--- src/rtl/ifetch_unit.sv ---
// Instruction fetch unit: owns the PC, fetches words over a req/ack memory port
// and hands them to the consumer over valid/ready. Optional counters: IFETCH_STATS_EN.
module ifetch_unit #(
    parameter int                ADDR_W   = 16,
    parameter logic [ADDR_W-1:0] RESET_PC = {ADDR_W{1'b0}}
) (
    input  logic              clk,
    input  logic              rst_f,
    input  logic              br_taken,
    input  logic [ADDR_W-1:0] br_addr,
    input  logic              ir_rdy,
    output logic [31:0]       ir,
    output logic              ir_vld,
    output logic [ADDR_W-1:0] ir_pc,
    output logic              im_req,
    output logic [ADDR_W-1:0] im_addr,
    input  logic              im_ack,
`ifdef IFETCH_STATS_EN
    input  logic [31:0]       im_data,
    output logic [31:0]       fetch_cnt,
    output logic [15:0]       flush_cnt
`else
    input  logic [31:0]       im_data
`endif
);

    typedef enum logic [1:0] {
        S_IDLE  = 2'd0,
        S_FETCH = 2'd1,
        S_DRAIN = 2'd2,
        S_VALID = 2'd3
    } state_t;

    state_t            state_q, state_d;
    logic [ADDR_W-1:0] pc_q, pc_d;
    logic [ADDR_W-1:0] fa_q, fa_d;
    logic [31:0]       ir_q, ir_d;
    logic [ADDR_W-1:0] ir_pc_q, ir_pc_d;
    logic              ir_vld_q, ir_vld_d;
    logic              im_req_q, im_req_d;
    logic              fetch_inc_s;
    logic              flush_inc_s;

    // Next-state and datapath updates; branch redirect outranks the memory ack.
    always_comb begin
        state_d     = state_q;
        pc_d        = pc_q;
        fa_d        = fa_q;
        ir_d        = ir_q;
        ir_pc_d     = ir_pc_q;
        ir_vld_d    = ir_vld_q;
        im_req_d    = im_req_q;
        fetch_inc_s = 1'b0;
        flush_inc_s = 1'b0;
        case (state_q)
            S_IDLE: begin
                state_d  = S_FETCH;
                im_req_d = 1'b1;
                fa_d     = pc_q;
            end
            S_FETCH: begin
                if (br_taken) begin
                    pc_d = br_addr;
                    if (im_ack) begin
                        // Ack closes the old transaction, so re-aim the request at once.
                        fa_d        = br_addr;
                        flush_inc_s = 1'b1;
                    end else begin
                        state_d = S_DRAIN;
                    end
                end else if (im_ack) begin
                    ir_d     = im_data;
                    ir_pc_d  = fa_q;
                    ir_vld_d = 1'b1;
                    pc_d     = fa_q + {{(ADDR_W-1){1'b0}}, 1'b1};
                    im_req_d = 1'b0;
                    state_d  = S_VALID;
                end else begin
                    state_d = S_FETCH;
                end
            end
            S_DRAIN: begin
                if (im_ack) begin
                    flush_inc_s = 1'b1;
                    state_d     = S_FETCH;
                    if (br_taken) begin
                        pc_d = br_addr;
                        fa_d = br_addr;
                    end else begin
                        fa_d = pc_q;
                    end
                end else if (br_taken) begin
                    pc_d = br_addr;
                end else begin
                    state_d = S_DRAIN;
                end
            end
            S_VALID: begin
                if (br_taken) begin
                    ir_vld_d = 1'b0;
                    pc_d     = br_addr;
                    fa_d     = br_addr;
                    im_req_d = 1'b1;
                    state_d  = S_FETCH;
                end else if (ir_rdy) begin
                    ir_vld_d    = 1'b0;
                    fa_d        = pc_q;
                    im_req_d    = 1'b1;
                    fetch_inc_s = 1'b1;
                    state_d     = S_FETCH;
                end else begin
                    state_d = S_VALID;
                end
            end
            default: begin
                state_d  = S_IDLE;
                ir_vld_d = 1'b0;
                im_req_d = 1'b0;
            end
        endcase
    end

    // State and output registers with synchronous reset.
    always_ff @(posedge clk) begin
        if (rst_f) begin
            state_q  <= S_IDLE;
            pc_q     <= RESET_PC;
            fa_q     <= {ADDR_W{1'b0}};
            ir_q     <= 32'h0000_0000;
            ir_pc_q  <= {ADDR_W{1'b0}};
            ir_vld_q <= 1'b0;
            im_req_q <= 1'b0;
        end else begin
            state_q  <= state_d;
            pc_q     <= pc_d;
            fa_q     <= fa_d;
            ir_q     <= ir_d;
            ir_pc_q  <= ir_pc_d;
            ir_vld_q <= ir_vld_d;
            im_req_q <= im_req_d;
        end
    end

    assign ir      = ir_q;
    assign ir_vld  = ir_vld_q;
    assign ir_pc   = ir_pc_q;
    assign im_req  = im_req_q;
    assign im_addr = fa_q;

`ifdef IFETCH_STATS_EN
    logic [31:0] fetch_cnt_q, fetch_cnt_d;
    logic [15:0] flush_cnt_q, flush_cnt_d;

    // Saturating event counters.
    always_comb begin
        fetch_cnt_d = fetch_cnt_q;
        flush_cnt_d = flush_cnt_q;
        if (fetch_inc_s && (fetch_cnt_q != {32{1'b1}})) begin
            fetch_cnt_d = fetch_cnt_q + 32'd1;
        end else begin
            fetch_cnt_d = fetch_cnt_q;
        end
        if (flush_inc_s && (flush_cnt_q != {16{1'b1}})) begin
            flush_cnt_d = flush_cnt_q + 16'd1;
        end else begin
            flush_cnt_d = flush_cnt_q;
        end
    end

    // Counter registers.
    always_ff @(posedge clk) begin
        if (rst_f) begin
            fetch_cnt_q <= 32'd0;
            flush_cnt_q <= 16'd0;
        end else begin
            fetch_cnt_q <= fetch_cnt_d;
            flush_cnt_q <= flush_cnt_d;
        end
    end

    assign fetch_cnt = fetch_cnt_q;
    assign flush_cnt = flush_cnt_q;
`endif

endmodule

--- config.mk ---
export PLATFORM = asap7
export DESIGN_NAME = ifetch_unit
export DESIGN_NICKNAME = d
export VERILOG_FILES = /design/src/rtl/ifetch_unit.sv
export SDC_FILE = /design/constraint.sdc
export NUM_CORES = 1
export LEC_CHECK = 0
export ABC_AREA = 0
export BUFFER_PORTS_ARGS = -buffer_cell BUFx2_ASAP7_75t_R
export CAP_MARGIN = 20
export CORE_UTILIZATION = 40
export CORNER = TC
export CTS_CLUSTER_DIAMETER = 25
export DETAILED_ROUTE_END_ITERATION = 10
export GPL_TIMING_DRIVEN = 1
export PLACE_DENSITY = 0.71
export SETUP_SLACK_MARGIN = 5.0
export SLEW_MARGIN = 5
export SYNTH_ARGS = -nofsm -noshare
export SYNTH_HDL_FRONTEND = slang
export SYNTH_SLANG_ARGS = --single-unit
--- constraint.sdc ---
# times in ps, capacitances in fF
create_clock -name clk -period 560 [get_ports clk]
set_input_delay 84 -clock clk [delete_from_list [all_inputs] [get_ports clk]]
set_output_delay 84 -clock clk [all_outputs]
set_load 2 [all_outputs]
==> results.ini, run 1 <==
[sta]
maxSlewHeadroom_pct=20.43
rsz0062_at_grt=no
setup_viol=0
worstMarginPinSlew_ps=254.6
drv_slew=0
period_needed_ps=372.5
skew_ps=3.803
setup_tns_ps=0
hold_slack_ps=37.74
fmax_mhz=2685
finalCritPeriodShare_pct=66.52
hold_viol=0

[final_layout]
stdcell_count=675
nets=633
antennaDiodeCount=0
final_common_cell=BUFx2
layout_common_cells=BUFx2 (119), INVx1 (86), DFFHQNx1 (84), AO21x1 (78), OA211x2 (74)
fill_cells=803
area_growth_pct=17.56
drive_above_1_share_pct=40.68

[placement]
gp_congestion=0.5698
numPortBuffers=118
dp_hpwl_um=960.2
dp.cells=659

[yosys]
ys_seq_area_share_pct=40.93
synth.top_cell.area_share_pct=40.93
netlist_area_um2=59.85
avgSynthCellArea_um2=0.1229
synth_compound_area_share_pct=34.08
synthSimpleGateAreaFrac_pct=10.86
synth_top_cell_by_area=DFFHQNx1
synth_fp_nets=540
yosys-top-cells-area=DFFHQNx1 (41%), OA211x2 (14%), AO21x1 (11%), INVx1 (6.4%), BUFx2 (4.6%)
synth_comb_area_leader=compound AO/OA/AOI/OAI gates
synthXorXnorAreaFrac_pct=2.460
ys_ff_latch=84
synth_fa_ha_area_share_pct=0
yosysWarningCount=1
ys_types=28
syn_inst=487

[critical_path]
cp_max_fo=32
worstPathArrival_ps=424
crit_path_start=state_q[1]
slowest_stage=AO21x1
crit-reg2reg-launch=state_q[1]
critPathMaxStageDelay_ps=119
path_class=flop to flop
cp-start-kind=flop
worstPathCellList=INVx1, AND3x1, AO21x1, OA211x2
required_ps=612
end_kind=flop

[power]
p_leak_nw=63.03
power_per_cell_area_nw_per_um2=6078
total_power_w=0.0004277
ir_drop_uv=1468

[route]
vias=4785
ant_nets=0
drt_iter0_markers=148
drt_wl_total_um=1346
routedWlPerCell_um=1.994
avgViaCountPerCell=7.089
drtPass1Iterations=4
remaining_drc_errors=0

[clock_network]
root_buffer=BUFx4
htreeDepth=3
clkSinkCount=84
clkLatencyLatePin_ps=64
cts_resized=0
cts_buffer_depth=2
cts_made_buffers=9
ctsHoldBuffers=0
postCtsSetupBuffers=0
clk_pin_slew_ps=25
cts_tree=done

[global_route]
first_global_vias=4430
grt_usage_pct=8.116
grt_pass1_wl_um=2084
grt_max_degree=58
overflow=0

[die]
core_area_um2=148.3
die_w_um=14.23
start_util_pct=40.36
dieArea_um2=202.6
die_y_um=14.23
ios=119
rows=45

[flow_run]
maxCapViolations=0

[worst_hold_path]
hold_class=input pin to flop
min_from=rst_f

[status]
status=finished, final reports clean

-- final cells by class --
| type | instances | area (um2) | share of cell area [%] |
|---|---|---|---|
| clock buffer | 14 | 1.779 | 2.528 |
| inverter | 87 | 3.820 | 5.429 |
| sequential | 84 | 24.49 | 34.81 |
| multi-input combinational | 274 | 28.37 | 40.32 |
| clock inverter | 2 | 0.1458 | 0.2072 |
| timing repair buffer | 124 | 9.127 | 12.97 |
| tap | 90 | 2.624 | 3.730 |
-- critical path, delay by kind of cell (launching register included) --
family / cells / cell delay, ps
and+or+nand+nor: 1 / 38
buffers and inverters: 1 / 49
AOI/OAI and AO/OA: 2 / 180
DFF: 1 / 84
-- final timing paths --
path                            slack (ps)  cells after the start    endpoint
worst min-delay path                    38                      2  state_q[0]
worst max register to register         188                      4  im_addr[9]
worst min register to register          59                      1    pc_q[11]
worst max-delay path                   188                      4  im_addr[9]
-- sequential cells by signal (all words and copies together), names as in the netlist --
name and flops:
ir 32, im_addr 16, ir_pc 16, pc_q 16, state_q 2, im_req 1
ir_vld 1
-- synthesized netlist by cell type --
cell      number
INVx1         87
DFFHQNx1      84
AO21x1        78
OA211x2       74
BUFx2         38
NAND2x1       25
AND3x1        19
AO32x1        13
NOR2x1        10
OA21x2         8
OR3x1          8
AND2x2         5
AO221x1        5
OAI21x1        5
XNOR2x2        5
OR4x1          4
AO22x1         3
BUFx3          3
AOI211x1       2
XNOR2x1        2
XOR2x2         2
AO22x2         1
AOI21x1        1
AOI22x1        1
BUFx6f         1
OA22x2         1
OR4x2          1
OR5x1          1
-- routing by layer --
metal | vias up | routed length [um] | part of all wire [%] | GRT usage [%]
M7 | - | 0 | 0 | 0
M6 | 0 | 0 | 0 | 0
M5 | 0 | 77 | 5.7 | 3.997
M4 | 84 | 146 | 11 | 2.196
M3 | 348 | 591 | 44 | 14.87
M2 | 2486 | 530 | 39 | 18.87
M1 | 1867 | - | - | -
-- logic make-up after synthesis --
kind of cell           Yosys count
AO/OA/AOI/OAI                  192
XOR/XNOR                         9
buffers and inverters          129
flip-flops                      84
AND/OR/NAND/NOR                 73
-- stage by stage --
step                      worst slack [ps]  util [%]  cell area [um2]
after floorplan                      264.6         -            59.85
after global placement               153.4     46.16            68.44
after detailed placement             146.0     46.16            68.44
after CTS                            190.8     47.45            70.36
after global routing                 173.4     47.45            70.36
final                                187.5     47.45            70.36
-- power by group --
group	internal, W	switching [W]
clock network	0.0000596	0.0000611
logic	0.0000500	0.0000505
registers	0.000196	0.0000107
No activity file was read; power rests on OpenSTA's default activity.
==> inputs of run 2 (changes only) <==
--- a/config.mk
+++ b/config.mk
@@ -13,7 +13,7 @@
 export CTS_CLUSTER_DIAMETER = 25
 export DETAILED_ROUTE_END_ITERATION = 10
 export GPL_TIMING_DRIVEN = 1
-export PLACE_DENSITY = 0.71
+export PLACE_DENSITY = 0.73
 export SETUP_SLACK_MARGIN = 5.0
 export SLEW_MARGIN = 5
 export SYNTH_ARGS = -nofsm -noshare
==> constraint.sdc (replaced) <==
# times in ps, capacitances in fF
create_clock -name clk -period 320 [get_ports clk]
set_input_delay 48 -clock clk [delete_from_list [all_inputs] [get_ports clk]]
set_output_delay 48 -clock clk [all_outputs]
set_load 2 [all_outputs]
==> run 2 against run 1 <==
Net effect: non-clock buffer count grew 15; highest routed layer unchanged; sequential share of layout area shrank 1.0 points; largest cell class unchanged; core utilization grew 1.5 points; first-iteration DRC count grew 15%.
==> results.ini, run 2 (synthesis results as in run 1) <==
[critical_path]
worstPathArrival_ps=362
cp_max_fo=8
cp-start-kind=flop
r2r_slack_ps=19
r2r_cells=5
path_class=flop to flop
end_kind=flop
required_ps=381

[worst_hold_path]
min_path_cells=2
hold_class=input pin to flop

[route]
vias=4856
drt_iter0_markers=170
avgViaCountPerCell=7.038
remaining_drc_errors=0
drt_wl_total_um=1406
ant_nets=0
routedWlPerCell_um=2.038
drtPass1Iterations=4

[clock_network]
cts_tree=done
cts_made_buffers=9
clk_pin_slew_ps=27
clkSinkCount=84
cts_buffer_depth=2
clkLatencyLatePin_ps=64
root_buffer=BUFx4
htreeDepth=3
cts_resized=0

[final_layout]
drive_above_1_share_pct=42.17
layout_common_cells=BUFx2 (119), INVx1 (86), DFFHQNx1 (84), AO21x1 (78), OA211x2 (74)
largest_reg_flops=32
final_common_cell=BUFx2
nets=648
antennaDiodeCount=0
area_growth_pct=21.22
fill_cells=790

[die]
core_area_um2=148.3
die_y_um=14.23
start_util_pct=40.36
dieArea_um2=202.6
rows=45
die_w_um=14.23
ios=119

[sta]
finalWorstSetupSlack_ps=19.49
drv_slew=0
setup_viol=0
maxSlewHeadroom_pct=56.48
finalCritPeriodShare_pct=93.91
rsz0062_at_grt=no
setup_tns_ps=0
fmax_mhz=3328
worstMarginPinSlew_ps=139.3
period_needed_ps=300.5
skew_ps=3.778
hold_viol=0

[power]
p_leak_nw=66.62
power.switching_w=0.0002211
clkPwrFrac_pct=33.6
power_frac_seq_pct=43.3
power_per_cell_area_nw_per_um2=11320
pwr-share-comb_pct=23.1
ir_drop_uv=2777
swShare_pct=26.92
p_int_w=0.0006003

[placement]
gp_congestion=0.5572
dp_slack_ps=27.87
dp_hpwl_um=998.7
numPortBuffers=118

[status]
status=finished, final reports clean

[global_route]
grt_pass1_wl_um=2140
grt_max_degree=58
first_global_vias=4522
overflow=0
grt_usage_pct=8.434

[flow_run]
maxCapViolations=0

## run 2: layout make-up
cell class | instances | area [um2] | area share, %
clock buffer | 14 | 2.552 | 3.517
clock inverter | 2 | 0.1458 | 0.2010
inverter | 87 | 3.820 | 5.265
multi-input combinational | 274 | 28.37 | 39.11
sequential | 84 | 24.49 | 33.76
tap | 90 | 2.624 | 3.617
timing repair buffer | 139 | 10.54 | 14.53
## run 2: path summary, 6_finish.rpt
kind,from,endpoint
worst min-delay path,im_data[29],ir[29]
worst max-delay path,im_addr[2],pc_q[14]
worst min register to register,pc_q[11],pc_q[11]
worst max register to register,im_addr[2],pc_q[14]
## run 2: timing repair
item	CTS	global route
endpoints found under the hold margin	0	1
hold buffers	0	1
setup buffers	0	0
## run 2: power groups by stage
stage / clock, W / sequential, W / combinational, W
after global placement: 0 / 0.000369 / 0.000187
after detailed placement: 0 / 0.000369 / 0.000189
after global routing: 0.000289 / 0.000357 / 0.000198
after floorplan: 0 / 0.000369 / 0.000140
after CTS: 0.000279 / 0.000356 / 0.000190
final: 0.000276 / 0.000356 / 0.000190
## run 2: layer usage
metal / track usage, % / routed length, um / vias up
M2: 19.32 / 541 / 2577
M5: 4.226 / 88 / 0
M7: 0 / 0 / -
M6: 0 / 0 / 0
M4: 2.216 / 151 / 79
M3: 15.67 / 625 / 302
M1: - / - / 1898
## run 2: worst max-delay path: stages (launching register included)
cell and delay [ps]:
DFFHQNx1 66, OR5x1 73, OR3x1 50, OR3x1 41, OA211x2 39, AO22x2 26
## run 2: stage by stage
step | cell area [um2] | hold WS (ps) | std cells | utilization (%) | power (W)
finish | 72.55 | 11.89 | 690 | 48.93 | 0.0008214
global route | 72.55 | 5.594 | 690 | 48.93 | 0.0008440
detailed placement | 69.78 | 59.58 | 673 | 47.06 | 0.0005579
global placement | 69.78 | 58.30 | 673 | 47.06 | 0.0005558
CTS | 72.48 | 2.046 | 689 | 48.88 | 0.0008245
floorplan | 59.85 | 42.71 | 487 | - | 0.0005092
==> inputs of run 3 (changes only) <==
--- a/config.mk
+++ b/config.mk
@@ -5,15 +5,16 @@
 export SDC_FILE = /design/constraint.sdc
 export NUM_CORES = 1
 export LEC_CHECK = 0
-export ABC_AREA = 0
+export ABC_AREA = 1
 export BUFFER_PORTS_ARGS = -buffer_cell BUFx2_ASAP7_75t_R
 export CAP_MARGIN = 20
+export CORE_MARGIN = 2
 export CORE_UTILIZATION = 40
 export CORNER = TC
 export CTS_CLUSTER_DIAMETER = 25
 export DETAILED_ROUTE_END_ITERATION = 10
 export GPL_TIMING_DRIVEN = 1
-export PLACE_DENSITY = 0.73
+export PLACE_DENSITY = 0.7
 export SETUP_SLACK_MARGIN = 5.0
 export SLEW_MARGIN = 5
 export SYNTH_ARGS = -nofsm -noshare
==> constraint.sdc (replaced) <==
# times in ps, capacitances in fF
create_clock -name clk -period 385 [get_ports clk]
set_input_delay 57.75 -clock clk [delete_from_list [all_inputs] [get_ports clk]]
set_output_delay 57.75 -clock clk [all_outputs]
set_load 2 [all_outputs]
==> run 3 against run 2 <==
Net effect: global-route usage shrank 1.9 points; critical path type unchanged; largest power group unchanged; critical endpoint is now ir_pc[13]; wire length grew 15%; critical path depth grew 2.
==> results.ini, run 3 <==
[status]
status=finished, final reports clean

[global_route]
grt_max_degree=65
grt_pass1_wl_um=2536
grt_usage_pct=6.536
first_global_vias=4888
overflow=0

[yosys]
ys_types=30
synthSimpleGateAreaFrac_pct=21.49
synth_top_cell_by_area=DFFHQNx1
synth_compound_area_share_pct=33.97
synthXorXnorAreaFrac_pct=0.2270
synth_comb_area_leader=compound AO/OA/AOI/OAI gates
synth_fp_nets=634
synthFlopType=DFFHQNx1
synth_commonest_cells=OA21x2 (103), DFFHQNx1 (84), INVx1 (75), NOR2x1 (64)
avgSynthCellArea_um2=0.1216
syn_inst=581
yosysWarningCount=1
yosys-top-cells-area=DFFHQNx1 (35%), OA21x2 (15%), OAI21x1 (8.6%), NOR2x1 (7.9%), AO21x1 (6.4%)
netlist_area_um2=70.64
synth_most_common_cell=OA21x2
ys_ff_latch=84
synth.top_cell.area_share_pct=34.67
ys_seq_area_share_pct=34.67
synth_fa_ha_area_share_pct=0
async_reset_ff_share_pct=0

[critical_path]
required_ps=438
cp-start-kind=flop
r2r_cells=7
r2r_slack_ps=41
path_class=flop to flop
crit-reg2reg-launch=state_q[1]
end_kind=flop
cp_max_fo=49
worstPathArrival_ps=397
rr_endpoint=ir_pc[13]

[power]
p_leak_nw=73.21
pwr-share-comb_pct=28.9
p_int_w=0.0004649
power.switching_w=0.0002312
power_per_cell_area_nw_per_um2=8518
clkPwrFrac_pct=26.4
swShare_pct=33.21
total_power_w=0.0006961
ir_drop_uv=2161
power_frac_seq_pct=44.7

[clock_network]
clkSinkCount=84
cts_resized=0
ctsHoldBuffers=0
htreeDepth=3
root_buffer=BUFx4
cts_buffer_depth=2
postCtsSetupBuffers=0
clk_pin_slew_ps=29
cts_tree=done
clkLatencyLatePin_ps=66
cts_made_buffers=9

[die]
start_util_pct=41.20
core_area_um2=171.5
dieArea_um2=298.9
die_w_um=17.29
rows=48
die_y_um=17.29
ios=119

[final_layout]
drive_above_1_share_pct=43.75
fill_cells=899
area_growth_pct=15.69
largest_reg_flops=32
nets=736
antennaDiodeCount=0
finalInstanceArea_um2=81.72
layout_common_cells=BUFx2 (118), OA21x2 (103), DFFHQNx1 (84), INVx1 (74), NOR2x1 (64)
final_common_cell=BUFx2
stdcell_count=784

[sta]
finalCritPeriodShare_pct=89.37
fmax_mhz=2906
hold_viol=0
drv_slew=0
hold_slack_ps=11.78
setup_tns_ps=0
worstMarginPinSlew_ps=144.6
rsz0062_at_grt=no
setup_viol=0
period_needed_ps=344.1
skew_ps=5.697
maxSlewHeadroom_pct=54.82

[route]
drt_wl_total_um=1612
routedWlPerCell_um=2.056
vias=5173
remaining_drc_errors=0
drtPass1Iterations=3
ant_nets=0
drt_iter0_markers=38
avgViaCountPerCell=6.598

[worst_hold_path]
hold_class=input pin to flop
min_from=im_data[17]
min_path_cells=2
holdPathEnd=ir[17]

[placement]
placed_cell_area_um2=79.71
gp_congestion=0.5482
dp.cells=768
dp_hpwl_um=1268
numPortBuffers=118

[flow_run]
maxCapViolations=0

[run 3: worst max path at each step]
stage                     from          end  slack, ps  cells after the start
floorplan           state_q[1]  im_addr[10]        123                      9
global placement    state_q[0]      pc_q[4]         56                      5
detailed placement  state_q[0]      pc_q[4]         47                      5
CTS                 state_q[0]      pc_q[9]         49                      5
global route        state_q[1]    ir_pc[10]         32                      7
finish              state_q[1]    ir_pc[13]         41                      7
[run 3: through the flow]
stage	util [%]	setup WS [ps]
6_report	47.66	40.93
5_1_grt	47.66	32.47
4_1_cts	47.66	48.58
3_5_place_dp	46.49	47.16
3_3_place_gp	46.49	56.39
2_1_floorplan	-	122.7
[run 3: power groups by stage]
stage	clock network, W	logic [W]	registers (W)
after global placement	0	0.000200	0.000322
after detailed placement	0	0.000203	0.000323
after CTS	0.000186	0.000203	0.000312
final	0.000184	0.000201	0.000311
after global routing	0.000193	0.000212	0.000313
after floorplan	0	0.000168	0.000319
[run 3: layout make-up]
cell class,instances,area (um2),share of cell area (%)
Multi-Input combinational cell,383,39.34,48.14
Tap cell,96,2.799,3.426
Timing Repair Buffer,126,9.419,11.53
Inverter,79,3.660,4.478
Sequential cell,84,24.49,29.97
Clock buffer,13,1.735,2.123
Clock inverter,3,0.2770,0.3390
[run 3: worst max-delay path, cell delays in order (launching register included)]
cell	delay (ps)
DFFHQNx1	90
INVx8	14
NOR2x2	42
NAND2x2	24
NOR2x2	16
BUFx3	56
OA21x2	44
OA21x2	22
[run 3: cells by family after synthesis]
| kind of cell | count (synthesis) |
|---|---|
| compound gates | 230 |
| xor+xnor | 1 |
| buf+inv | 114 |
| flops | 84 |
| simple gates | 152 |
[run 3: metal layers]
| layer | GRT usage [%] | wire, um | up-vias |
|---|---|---|---|
| M2 | 14.63 | 643 | 2720 |
| M6 | 0 | 0 | 0 |
| M1 | - | - | 2090 |
| M7 | 0 | 0 | - |
| M4 | 2.481 | 143 | 84 |
| M3 | 12.04 | 729 | 279 |
| M5 | 2.851 | 95 | 0 |
